**src/rtl/tap_gesture_decoder_if.sv**
```systemverilog
// Pulse-in / gesture-out bundle between the button debouncer, the tap decoder
// and the UI logic. The tap_count width follows MAX_TAPS.
interface tap_gesture_decoder_if #(
  parameter int MAX_TAPS = 3
);
  logic                             pulse_in;
  logic                             tap_valid;
  logic [$clog2(MAX_TAPS + 1)-1:0]  tap_count;
  logic                             busy;

  modport master (output pulse_in, input tap_valid, tap_count, busy);
  modport slave  (input pulse_in, output tap_valid, tap_count, busy);
endinterface

```
**src/rtl/tap_gesture_decoder.sv**
```systemverilog
// Groups debounced press pulses into tap gestures closed by an inter-tap timeout
// or by reaching MAX_TAPS. Optional post-event holdoff enabled by TAP_HOLDOFF_EN.
module tap_gesture_decoder #(
  parameter int WINDOW_CYCLES  = 8,
  parameter int MAX_TAPS       = 3,
  parameter int HOLDOFF_CYCLES = 4
) (
  input  logic                  clk,
  input  logic                  rst,
  tap_gesture_decoder_if.slave  bus
);

  localparam int TIMER_W = $clog2(WINDOW_CYCLES);
  localparam int COUNT_W = $clog2(MAX_TAPS + 1);
  localparam logic [TIMER_W-1:0] TIMER_LAST = TIMER_W'(WINDOW_CYCLES - 1);
  localparam logic [COUNT_W-1:0] COUNT_MAX  = COUNT_W'(MAX_TAPS);
  localparam logic [COUNT_W-1:0] COUNT_ONE  = COUNT_W'(1);

  if (WINDOW_CYCLES < 2) begin : g_bad_window
    $error("tap_gesture_decoder: WINDOW_CYCLES must be at least 2");
  end
  if (MAX_TAPS < 1) begin : g_bad_max_taps
    $error("tap_gesture_decoder: MAX_TAPS must be at least 1");
  end
  if (HOLDOFF_CYCLES < 0) begin : g_bad_holdoff
    $error("tap_gesture_decoder: HOLDOFF_CYCLES must not be negative");
  end

`ifdef TAP_HOLDOFF_EN
  typedef enum logic [1:0] {IDLE, COUNT, EMIT, HOLDOFF} state_t;

  localparam int HOLD_W = (HOLDOFF_CYCLES > 1) ? $clog2(HOLDOFF_CYCLES) : 1;
  localparam logic [HOLD_W-1:0] HOLD_LAST =
    HOLD_W'((HOLDOFF_CYCLES > 1) ? HOLDOFF_CYCLES - 1 : 0);

  logic [HOLD_W-1:0] hold;
`else
  typedef enum logic [1:0] {IDLE, COUNT, EMIT} state_t;
`endif

  state_t              state;
  logic [COUNT_W-1:0]  count;
  logic [TIMER_W-1:0]  timer;

  always_ff @(posedge clk) begin
    if (rst) begin
      state         <= IDLE;
      count         <= '0;
      timer         <= '0;
      bus.tap_valid <= 1'b0;
      bus.tap_count <= '0;
      bus.busy      <= 1'b0;
`ifdef TAP_HOLDOFF_EN
      hold          <= '0;
`endif
    end else begin
      bus.tap_valid <= 1'b0;
      case (state)
        // A pulse always wins over the timeout check on the same edge.
        COUNT: begin
          if (bus.pulse_in) begin
            timer <= '0;
            if (count + COUNT_ONE == COUNT_MAX) begin
              count         <= COUNT_MAX;
              state         <= EMIT;
              bus.tap_valid <= 1'b1;
              bus.tap_count <= COUNT_MAX;
            end else begin
              count <= count + COUNT_ONE;
            end
          end else if (timer == TIMER_LAST) begin
            timer         <= '0;
            state         <= EMIT;
            bus.tap_valid <= 1'b1;
            bus.tap_count <= count;
          end else begin
            timer <= timer + TIMER_W'(1);
          end
        end

`ifdef TAP_HOLDOFF_EN
        // The edge after EMIT is the first ignored edge of the holdoff period.
        EMIT: begin
          if (HOLDOFF_CYCLES > 1) begin
            state <= HOLDOFF;
            hold  <= HOLD_W'(1);
          end else begin
            state    <= IDLE;
            bus.busy <= 1'b0;
          end
        end

        HOLDOFF: begin
          if (hold >= HOLD_LAST) begin
            state    <= IDLE;
            hold     <= '0;
            bus.busy <= 1'b0;
          end else begin
            hold <= hold + HOLD_W'(1);
          end
        end
`endif

        // IDLE, and EMIT when there is no holdoff, so a pulse right after an event is kept.
        default: begin
          if (bus.pulse_in) begin
            count    <= COUNT_ONE;
            timer    <= '0;
            bus.busy <= 1'b1;
            if (MAX_TAPS == 1) begin
              state         <= EMIT;
              bus.tap_valid <= 1'b1;
              bus.tap_count <= COUNT_ONE;
            end else begin
              state <= COUNT;
            end
          end else begin
            state    <= IDLE;
            bus.busy <= 1'b0;
          end
        end
      endcase
    end
  end

endmodule

```
**src/flat_wrapper.sv**
```systemverilog
// flat-port wrapper written by rule: the top's interface ports become plain ports
module tap_gesture_decoder_flat 
#(
  parameter int WINDOW_CYCLES  = 8,
  parameter int MAX_TAPS       = 3,
  parameter int HOLDOFF_CYCLES = 4
)
  (clk, rst, bus_pulse_in, bus_tap_valid, bus_tap_count, bus_busy);
  tap_gesture_decoder_if #(.MAX_TAPS(MAX_TAPS)) bus_i ();
  input  logic clk;
  input  logic rst;
  input wire logic [$bits(bus_i.pulse_in)-1:0] bus_pulse_in;
  output wire logic [$bits(bus_i.tap_valid)-1:0] bus_tap_valid;
  output wire logic [$bits(bus_i.tap_count)-1:0] bus_tap_count;
  output wire logic [$bits(bus_i.busy)-1:0] bus_busy;
  assign bus_i.pulse_in = bus_pulse_in;
  assign bus_tap_valid = bus_i.tap_valid;
  assign bus_tap_count = bus_i.tap_count;
  assign bus_busy = bus_i.busy;
  tap_gesture_decoder #(.WINDOW_CYCLES(WINDOW_CYCLES), .MAX_TAPS(MAX_TAPS), .HOLDOFF_CYCLES(HOLDOFF_CYCLES)) u_core (.clk(clk), .rst(rst), .bus(bus_i));
endmodule
```
**config.mk**
```make
export PLATFORM = asap7
export DESIGN_NAME = tap_gesture_decoder_flat
export DESIGN_NICKNAME = d
export VERILOG_FILES = /design/src/rtl/tap_gesture_decoder_if.sv /design/src/rtl/tap_gesture_decoder.sv /design/src/flat_wrapper.sv
export SDC_FILE = /design/constraint.sdc
export NUM_CORES = 1
export LEC_CHECK = 0
export BUFFER_PORTS_ARGS = -buffer_cell BUFx2_ASAP7_75t_R
export CORE_AREA = 1 1 5.1 5.3
export CORNER = WC
export CTS_CLUSTER_SIZE = 10
export DETAILED_ROUTE_END_ITERATION = 6
export DIE_AREA = 0 0 6.1 6.3
export HOLD_SLACK_MARGIN = 12.0
export PLACE_DENSITY = 0.65
export SYNTH_ARGS = -nofsm -noshare
export SYNTH_HDL_FRONTEND = slang
export SYNTH_SLANG_ARGS = --single-unit
```
**constraint.sdc**
```tcl
# times in ps, capacitances in fF
create_clock -name clk -period 290 [get_ports clk]
set_input_delay 14.5 -clock clk [delete_from_list [all_inputs] [get_ports clk]]
set_output_delay 14.5 -clock clk [all_outputs]
set_load 5 [all_outputs]
```
==> impl_metrics.py, run 1 <==
metrics = {
    "place": {
        "io_buffers": 6,
        "preCtsSetupSlack_ps": 14.71,
        "gp_congestion": 0.4794,
        "hpwl_um": 81.60,
    },
    "die": {
        "die-area_um2": 38.43,
        "die_height_um": 6.300,
        "start_util_pct": 43.73,
        "fp.dieW_um": 6.100,
        "io-pin-count": 7,
        "rows": 15,
        "core_area_um2": 16.40,
    },
    "cells_and_area": {
        "nets": 69,
        "finalCoreUtilization_pct": 55.29,
        "multi_input_area_um2": 3.149,
        "antenna_cells": 0,
        "areaGrowthSynthToFinish_pct": 26.43,
        "fillers": 90,
        "ff_latch_area_um2": 3.208,
        "drive_above_1_share_pct": 40.00,
    },
    "cts": {
        "clk_latency_ps": 60,
        "clk_pin_slew_ps": 34,
        "clockBufferDepth": 2,
        "cts-resized-gates": 0,
        "postCtsHoldBufs": 4,
        "cts_tree": "done",
        "cts_root_buffer": "BUFx2",
        "cts-buffers-inserted": 3,
        "cts_setup_buffers": 0,
        "clkSinkCount": 11,
        "cts_max_level": 1,
    },
    "logic_synthesis": {
        "synth_fp_nets": 54,
        "synth_area_um2": 7.173,
        "ys.flop_type": "DFFHQNx1",
        "yosysMostFrequentCell": "DFFHQNx1",
        "yosysWarnings": 1,
        "synth-async-reset-ratio_pct": 0,
        "synth_top_cell_by_area": "DFFHQNx1",
        "yosysSeqAreaShare_pct": 44.72,
        "ys_seq_elements": 11,
        "syn_avg_cell_area_um2": 0.1406,
        "synthDistinctLibCells": 21,
        "ys_top_cells_by_count": "11 x DFFHQNx1, 10 x INVx1, 4 x AND3x1, 4 x NOR2x1, 3 x OA211x2",
        "syn-instance-count": 51,
        "ys_top_cells_by_area": "DFFHQNx1 45%, INVx1 6.1%, AND3x1 4.9%",
        "yosys.area.top_type_share_pct": 44.72,
    },
    "sta": {
        "fin_ws_ps": 11.26,
        "rsz0062_at_grt": "no",
        "clock.fmax_mhz": 3588,
        "fin_setup_tns_ps": 0,
        "tightest_slew_ps": 66.44,
        "clock_skew_ps": 5.265,
        "final-setup-viol-count": 0,
        "slew_viol_final": 0,
        "slew_headroom_pct": 79.24,
        "fin_crit_ps": 278.7,
        "hold_viol": 0,
        "finalCritPeriodShare_pct": 96.12,
    },
    "worst_setup_path": {
        "crit_arrival_ps": 317,
        "crit_path_end_kind": "flop",
        "critPathSlowestCell": "DFFHQNx1",
        "startpoint": "u_core.timer[0]",
        "slowest_delay_ps": 103,
        "crit_chain": "NOR2x1 > AND5x2 > NOR2x2 > AND3x1",
        "r2r-start": "u_core.timer[0]",
        "cp-start-kind": "flop",
        "cp_max_fo": 5,
        "cp_data_required_time_ps": 328,
        "critical_path_class": "reg -> reg",
    },
    "global_routing": {
        "grt-busiest-layer": "M2",
        "grt_pass1_wl_um": 182,
        "grt.overflow.total": 0,
        "use_m3_pct": 7.160,
        "grt_max_degree": 7,
        "grt_pass1_vias": 450,
        "grt_util_m4_pct": 2.064,
        "grt_util_all_layers_pct": 3.947,
        "grtUsagem2_pct": 7.613,
    },
    "status": {
        "status": "complete, no violations",
    },
    "drt": {
        "first_iter_violations": 9,
        "ant_nets": 0,
        "first_pass_iters": 2,
        "drc_errors": 0,
        "wl_per_cell_um": 1.074,
        "num_vias": 442,
        "vias_per_cell": 4.653,
        "routed_wl_um": 102,
    },
    "hold_path": {
        "min_path_type": "in -> reg",
        "min-delay-start": "rst",
    },
    "pwr": {
        "switching_share_pct": 24.76,
        "p_clk_share_pct": 33.6,
        "p_comb_share_pct": 10.5,
        "p_leak_nw": 104.0,
        "internal-power_mw": 0.05053,
        "vdd_drop_max_mv": 1.800,
        "powerDensity_nw_per_um2": 7420,
        "p_sw_mw": 0.01666,
        "p_seq_share_pct": 55.9,
    },
    "run": {
        "cap_violations": 0,
    },
}
[sequential cells by signal (all words and copies together) (netlist names)]
| name | cells |
|---|---|
| u_core.state | 2 |
| u_core.timer | 3 |
| u_core.bus.busy | 1 |
| u_core.count | 2 |
| u_core.bus.tap_count | 2 |
| u_core.bus.tap_valid | 1 |
[per-layer routing]
metal	share of wire, %	wire, um
M7	0	0
M2	38	39
M5	5.9	6
M6	0	0
M3	47	48
M4	6.9	7
[power by group through the flow]
stage	Combinational, mW	Clock [mW]	Sequential [mW]
global route	0.00747	0.0240	0.0376
detailed placement	0.00638	0	0.0389
global placement	0.00637	0	0.0389
CTS	0.00711	0.0228	0.0376
floorplan	0.00576	0	0.0389
finish	0.00708	0.0226	0.0376
[worst paths after layout]
check | slack [ps] | cells after the start | end
max | 11 | 4 | u_core.state[0]
min reg2reg | 83 | 1 | u_core.bus.tap_count[1]
min | 31 | 4 | u_core.bus.tap_count[1]
max reg2reg | 11 | 4 | u_core.state[0]
[critical path, delay by kind of cell, from the launching register on]
family	cells	cell delay (ps)
flops	1	103
simple gates	4	154
[cells in the final DEF (no fill, tap or decap)]
| cell type | netlist | final |
|---|---|---|
| AOI211x1 | 2 | 2 |
| OA211x2 | 3 | 3 |
| NAND2x2 | 1 | 1 |
| NOR2x1 | 4 | 4 |
| BUFx6f | 1 | 1 |
| DFFHQNx1 | 11 | 11 |
| NOR2x2 | 1 | 1 |
| AND5x1 | 1 | 1 |
| OR3x1 | 2 | 2 |
| AOI221x1 | 1 | 1 |
| AND5x2 | 1 | 1 |
| AO21x1 | 1 | 1 |
| AND2x2 | 1 | 1 |
| INVx1 | 10 | 10 |
| XNOR2x1 | 1 | 1 |
| INVx4 | 1 | 1 |
| NAND2x1 | 1 | 1 |
| OR4x2 | 1 | 1 |
| OAI21x1 | 1 | 1 |
| AND3x1 | 4 | 4 |
| BUFx2 | 2 | 16 |
[stage by stage]
step | power, mW | hold slack (ps) | instance area (um2) | instances
global route | 0.06913 | 34.01 | 9.069 | 95
detailed placement | 0.04531 | 55.41 | 8.486 | 87
global placement | 0.04525 | 54.63 | 8.486 | 87
finish | 0.06729 | 30.69 | 9.069 | 95
floorplan | 0.04466 | 36.94 | 7.173 | 51
CTS | 0.06754 | 31.25 | 9.069 | 95
[cell families (layout without fill, tap and decap cells)]
logic type	count (synthesis)	in the layout	synth area share, %
AOI/OAI and AO/OA	8	8	15.45
buffers and inverters	14	28	11.38
DFF	11	11	44.72
xor gates and xnor gates	1	1	2.439
and+or+nand+nor	17	17	26.02
[cell type report]
cell class	count	share of cell area [%]
multi-input combinational	26	34.73
sequential	11	35.37
clock buffer	4	3.215
tap	30	9.646
timing repair buffer	13	11.25
inverter	11	5.788
Note: power is estimated with default switching activity, not from simulation.
==> run 2: changes to the inputs <==
--- a/config.mk
+++ b/config.mk
@@ -8,11 +8,13 @@
 export BUFFER_PORTS_ARGS = -buffer_cell BUFx2_ASAP7_75t_R
 export CORE_AREA = 1 1 5.1 5.3
 export CORNER = WC
+export CTS_BUF_LIST = BUFx16f_ASAP7_75t_R
 export CTS_CLUSTER_SIZE = 10
 export DETAILED_ROUTE_END_ITERATION = 6
 export DIE_AREA = 0 0 6.1 6.3
 export HOLD_SLACK_MARGIN = 12.0
 export PLACE_DENSITY = 0.65
+export SLEW_MARGIN = 20
 export SYNTH_ARGS = -nofsm -noshare
 export SYNTH_HDL_FRONTEND = slang
 export SYNTH_SLANG_ARGS = --single-unit
==> run 2 against run 1 <==
- worst setup slack gained 8.1 ps
- fmax grew 3.0%
- global-route usage grew 0.27 points
- die area unchanged
- sequential share of layout area fell by 1.8 points
- clock skew fell by 3.6 ps
- non-clock buffer count is 3 lower
- total power increased by 75%
- via count down 2.3%
- largest power group is now the clock network
==> impl_metrics.py, run 2 (same netlist as run 1, synthesis figures left out) <==
metrics = {
    "status": {
        "status": "complete, no violations",
    },
    "die": {
        "die_height_um": 6.300,
        "core_area_um2": 16.40,
        "start_util_pct": 43.73,
        "io-pin-count": 7,
        "die-area_um2": 38.43,
        "fp.dieW_um": 6.100,
        "rows": 15,
    },
    "cts": {
        "clockBufferDepth": 2,
        "cts_tree": "done",
        "cts_root_buffer": "BUFx16f",
        "clk_latency_ps": 49,
        "clk_pin_slew_ps": 12,
        "cts-resized-gates": 0,
        "cts-buffers-inserted": 3,
        "cts_max_level": 1,
        "clkSinkCount": 11,
    },
    "drt": {
        "wl_m3_um": 48,
        "first_iter_violations": 0,
        "wl_m4_um": 9,
        "routed_wl_um": 102,
        "m2_length_um": 36,
        "first_pass_iters": 1,
        "wl_per_cell_um": 1.109,
        "drc_errors": 0,
        "num_vias": 432,
        "vias_per_cell": 4.696,
        "ant_nets": 0,
    },
    "pwr": {
        "p_clk_share_pct": 61.9,
        "powerDensity_nw_per_um2": 12290,
        "p_sw_mw": 0.02133,
        "switching_share_pct": 18.15,
        "vdd_drop_max_mv": 4.002,
        "p_seq_share_pct": 32.5,
        "p_leak_nw": 119.0,
        "internal-power_mw": 0.09609,
        "p_comb_share_pct": 5.6,
    },
    "cells_and_area": {
        "drive_above_1_share_pct": 35.48,
        "finalCoreUtilization_pct": 58.31,
        "largest_register": "u_core.timer",
        "antenna_cells": 0,
        "final_cell_mix": "11 x INVx1, 11 x DFFHQNx1, 9 x BUFx2",
        "nets": 66,
        "areaGrowthSynthToFinish_pct": 33.34,
        "largest_register_ffs": 3,
    },
    "worst_setup_path": {
        "cp-start-kind": "flop",
        "cp_data_required_time_ps": 315,
        "crit_arrival_ps": 296,
        "critical_path_class": "reg -> reg",
        "crit_path_end_kind": "flop",
        "cp_max_fo": 5,
    },
    "sta": {
        "whs_ps": 24.79,
        "fin_ws_ps": 19.32,
        "finalCritPeriodShare_pct": 93.34,
        "final-setup-viol-count": 0,
        "slew_viol_final": 0,
        "hold_viol": 0,
        "fin_setup_tns_ps": 0,
        "tightest_slew_ps": 66.27,
        "fin_crit_ps": 270.7,
        "clock_skew_ps": 1.630,
        "clock.fmax_mhz": 3694,
        "rsz0062_at_grt": "no",
        "slew_headroom_pct": 79.29,
    },
    "global_routing": {
        "grt_pass1_vias": 440,
        "grt.overflow.total": 0,
        "grt_pass1_wl_um": 178,
        "grt_util_all_layers_pct": 4.216,
        "grt_max_degree": 8,
    },
    "place": {
        "gp_congestion": 0.4794,
        "io_buffers": 6,
        "preCtsSetupSlack_ps": 14.71,
        "hpwl_um": 81.60,
    },
    "run": {
        "cap_violations": 0,
    },
    "hold_path": {
        "min_path_type": "in -> reg",
    },
}
run 2: routing by layer:
| layer | track usage, % | up-vias | share of wire [%] |
|---|---|---|---|
| M1 | - | 188 | - |
| M2 | 7.099 | 219 | 35 |
| M3 | 6.998 | 16 | 47 |
| M4 | 3.096 | 9 | 8.8 |
| M5 | 4.026 | 0 | 6.9 |
| M6 | 0 | 0 | 0 |
| M7 | 0 | - | 0 |
run 2: final timing paths:
kind | to | cells past startpoint | slack (ps) | startpoint
worst max-delay path | u_core.bus.tap_count[0] | 4 | 19 | u_core.timer[0]
worst min-delay path | u_core.bus.tap_count[0] | 3 | 25 | rst
worst max register to register | u_core.bus.tap_count[0] | 4 | 19 | u_core.timer[0]
worst min register to register | u_core.bus.tap_count[1] | 1 | 84 | u_core.bus.tap_count[1]
run 2: power groups by stage:
stage          clock, mW  sequential (mW)  combinational [mW]
2_1_floorplan          0           0.0389             0.00576
3_3_place_gp           0           0.0389             0.00637
3_5_place_dp           0           0.0389             0.00638
4_1_cts           0.0731           0.0382             0.00658
5_1_grt           0.0751           0.0383             0.00689
6_report          0.0728           0.0382             0.00654
run 2: final cells by class:
class | instances | area, um2
fill | 88 | 6.838
sequential | 11 | 3.208
multi-input combinational | 26 | 3.149
clock buffer | 3 | 0.9623
tap | 30 | 0.8748
timing repair buffer | 10 | 0.8019
inverter | 11 | 0.5249
clock inverter | 1 | 0.04374
run 2: per-stage QoR:
step	cell area (um2)	power, mW	cells
2_1_floorplan	7.173	0.04466	51
3_3_place_gp	8.486	0.04525	87
3_5_place_dp	8.486	0.04531	87
4_1_cts	9.564	0.1179	92
5_1_grt	9.564	0.1203	92
6_report	9.564	0.1175	92
run 2: worst max-delay path: stages (launching register included):
cell      delay (ps)
DFFHQNx1          95
NOR2x1            25
AND5x2            71
NOR2x2            31
AOI211x1          24
run 2: timing repair:
item	CTS	global route
endpoints found under the setup margin	0	0
setup buffers	0	0
hold buffers	1	0
hold endpoints to repair	5	0
==> run 3: changes to the inputs <==
--- a/config.mk
+++ b/config.mk
@@ -5,6 +5,7 @@
 export SDC_FILE = /design/constraint.sdc
 export NUM_CORES = 1
 export LEC_CHECK = 0
+export ABC_CLOCK_PERIOD_IN_PS = 340
 export BUFFER_PORTS_ARGS = -buffer_cell BUFx2_ASAP7_75t_R
 export CORE_AREA = 1 1 5.1 5.3
 export CORNER = WC
@@ -13,7 +14,7 @@
 export DETAILED_ROUTE_END_ITERATION = 6
 export DIE_AREA = 0 0 6.1 6.3
 export HOLD_SLACK_MARGIN = 12.0
-export PLACE_DENSITY = 0.65
+export PLACE_DENSITY = 0.63
 export SLEW_MARGIN = 20
 export SYNTH_ARGS = -nofsm -noshare
 export SYNTH_HDL_FRONTEND = slang
==> constraint.sdc (replaced) <==
# times in ps, capacitances in fF
create_clock -name clk -period 340 [get_ports clk]
set_input_delay 17 -clock clk [delete_from_list [all_inputs] [get_ports clk]]
set_output_delay 17 -clock clk [all_outputs]
set_load 5 [all_outputs]
==> run 3 against run 2 <==
- global-route usage decreased by 0.29 points
- non-clock buffer count decreased by 3
- total power decreased by 15%
- first-iteration DRC count increased by 3
- core utilization decreased by 1.8 points
- cell area decreased by 3.0%
- via count increased by 1.4%
- hold slack improved by 2.6 ps
- wire length decreased by 2.9%
- fmax decreased by 4.1%
- sequential power decreased by 14%
- combinational power decreased by 18%
- critical endpoint is now u_core.timer[2]
==> impl_metrics.py, run 3 (same netlist as run 1, synthesis figures left out) <==
metrics = {
    "drt": {
        "routed_wl_um": 99,
        "vias_per_cell": 4.921,
        "first_iter_violations": 3,
        "drc_errors": 0,
        "first_pass_iters": 2,
        "wl_per_cell_um": 1.112,
        "ant_nets": 0,
        "num_vias": 438,
    },
    "cells_and_area": {
        "drive_above_1_share_pct": 32.20,
        "largest_register_ffs": 3,
        "areaGrowthSynthToFinish_pct": 29.27,
        "antenna_cells": 0,
        "final_cell_mix": "11 x INVx1, 11 x DFFHQNx1, 7 x BUFx2",
        "nets": 63,
        "fillers": 99,
        "largest_register": "u_core.timer",
    },
    "cts": {
        "cts_max_level": 1,
        "cts_setup_buffers": 0,
        "clockBufferDepth": 2,
        "cts_tree": "done",
        "clkSinkCount": 11,
        "cts-resized-gates": 0,
        "clk_pin_slew_ps": 12,
        "cts-buffers-inserted": 3,
        "clk_latency_ps": 48,
        "cts_root_buffer": "BUFx16f",
    },
    "global_routing": {
        "grt_max_degree": 8,
        "grt_pass1_vias": 446,
        "grt_util_all_layers_pct": 3.928,
        "grt_pass1_wl_um": 180,
        "grt.overflow.total": 0,
    },
    "sta": {
        "slew_headroom_pct": 72.75,
        "tightest_slew_ps": 87.19,
        "fin_setup_tns_ps": 0,
        "slew_viol_final": 0,
        "final-setup-viol-count": 0,
        "rsz0062_at_grt": "no",
        "clock_skew_ps": 1.603,
        "fin_crit_ps": 282.4,
        "clock.fmax_mhz": 3541,
        "finalCritPeriodShare_pct": 83.06,
        "hold_viol": 0,
    },
    "die": {
        "io-pin-count": 7,
        "core_area_um2": 16.40,
        "fp.dieW_um": 6.100,
        "die-area_um2": 38.43,
        "rows": 15,
        "die_height_um": 6.300,
        "start_util_pct": 43.73,
    },
    "worst_setup_path": {
        "r2r_setup_slack_ps": 58,
        "crit_arrival_ps": 325,
        "cp_data_required_time_ps": 383,
        "cp_max_fo": 5,
        "crit_path_end_kind": "flop",
        "cp-start-kind": "flop",
        "reg2reg_to": "u_core.timer[2]",
        "worstRegToRegCells": 4,
        "critical_path_class": "reg -> reg",
        "r2r-start": "u_core.state[1]",
    },
    "pwr": {
        "p_comb_share_pct": 5.3,
        "p_total_mw": 0.09990,
        "p_clk_share_pct": 61.9,
        "internal-power_mw": 0.08184,
        "powerDensity_nw_per_um2": 10770,
        "p_leak_nw": 111.6,
        "switching_share_pct": 17.97,
        "p_seq_share_pct": 32.7,
        "p_sw_mw": 0.01796,
        "vdd_drop_max_mv": 3.441,
    },
    "place": {
        "gp_congestion": 0.4675,
        "io_buffers": 6,
        "hpwl_um": 75.50,
    },
    "hold_path": {
        "min-delay-start": "rst",
        "whs_endpoint": "u_core.count[1]",
        "min_path_cells": 3,
        "min_path_type": "in -> reg",
    },
    "status": {
        "status": "complete, no violations",
    },
    "run": {
        "cap_violations": 0,
    },
}
==> run 3: cell count changes in the layout (fill, tap and decap cells not counted) <==
cell	delta
BUFx2	-2
BUFx6f	-1
==> run 3: through the flow <==
| step | cells | worst slack [ps] | util, % | cell area [um2] | hold slack, ps |
|---|---|---|---|---|---|
| 4_1_cts | 89 | 56.76 | 56.53 | 9.273 | 28.69 |
| 3_3_place_gp | 84 | 52.99 | 49.96 | 8.194 | 58.28 |
| 3_5_place_dp | 84 | 52.75 | 49.96 | 8.194 | 57.69 |
| 6_report | 89 | 57.61 | 56.53 | 9.273 | 27.44 |
| 2_1_floorplan | 51 | 56.12 | - | 7.173 | 39.44 |
| 5_1_grt | 89 | 49.48 | 56.53 | 9.273 | 30.66 |
==> run 3: how the worst max path moves through the flow <==
| stage | startpoint | to | slack [ps] | depth (start not counted) |
|---|---|---|---|---|
| finish | u_core.state[1] | u_core.timer[2] | 58 | 4 |
| global route | u_core.state[1] | u_core.timer[2] | 49 | 4 |
| CTS | u_core.timer[0] | u_core.bus.tap_count[1] | 57 | 4 |
| detailed placement | u_core.state[1] | u_core.timer[2] | 53 | 4 |
| global placement | u_core.timer[0] | u_core.state[0] | 53 | 4 |
| floorplan | u_core.state[0] | u_core.count[0] | 56 | 5 |
==> run 3: area by class of cell <==
cell class / count / area [um2] / area share [%]
well taps: 30 / 0.8748 / 9.434
flip-flops and latches: 11 / 3.208 / 34.59
inverters: 11 / 0.5249 / 5.660
clock inverters: 1 / 0.04374 / 0.4717
multi-input cells: 26 / 3.149 / 33.96
repair buffers: 7 / 0.5103 / 5.503
clock buffers: 3 / 0.9623 / 10.38
==> run 3: power by group through the flow <==
stage	Sequential, mW	Combinational (mW)	Clock, mW
after floorplan	0.0332	0.00493	0
after global placement	0.0333	0.00517	0
after detailed placement	0.0333	0.00517	0
after CTS	0.0327	0.00537	0.0625
after global routing	0.0328	0.00564	0.0644
final	0.0327	0.00534	0.0619
==> run 3: metal layers <==
metal  share of wire, %  wire [um]  vias to the layer above  track usage (%)
M1                    -          -                      181                -
M2                   39         39                      235            7.724
M3                   45         45                       14            6.591
M4                   10         10                        8            2.523
M5                  4.0          4                        0            2.829
M6                    0          0                        0                0
M7                    0          0                        -                0
==> run 3: repair_timing <==
item | CTS | global route
hold buffers | 1 | 0
hold endpoints to repair | 4 | 0
setup endpoints to repair | 0 | 0
==> run 3: critical path: stages, from the launching register on <==
cell and delay, ps:
DFFHQNx1 105, INVx1 30, OR4x2 78, XNOR2x1 34
AND2x2 30
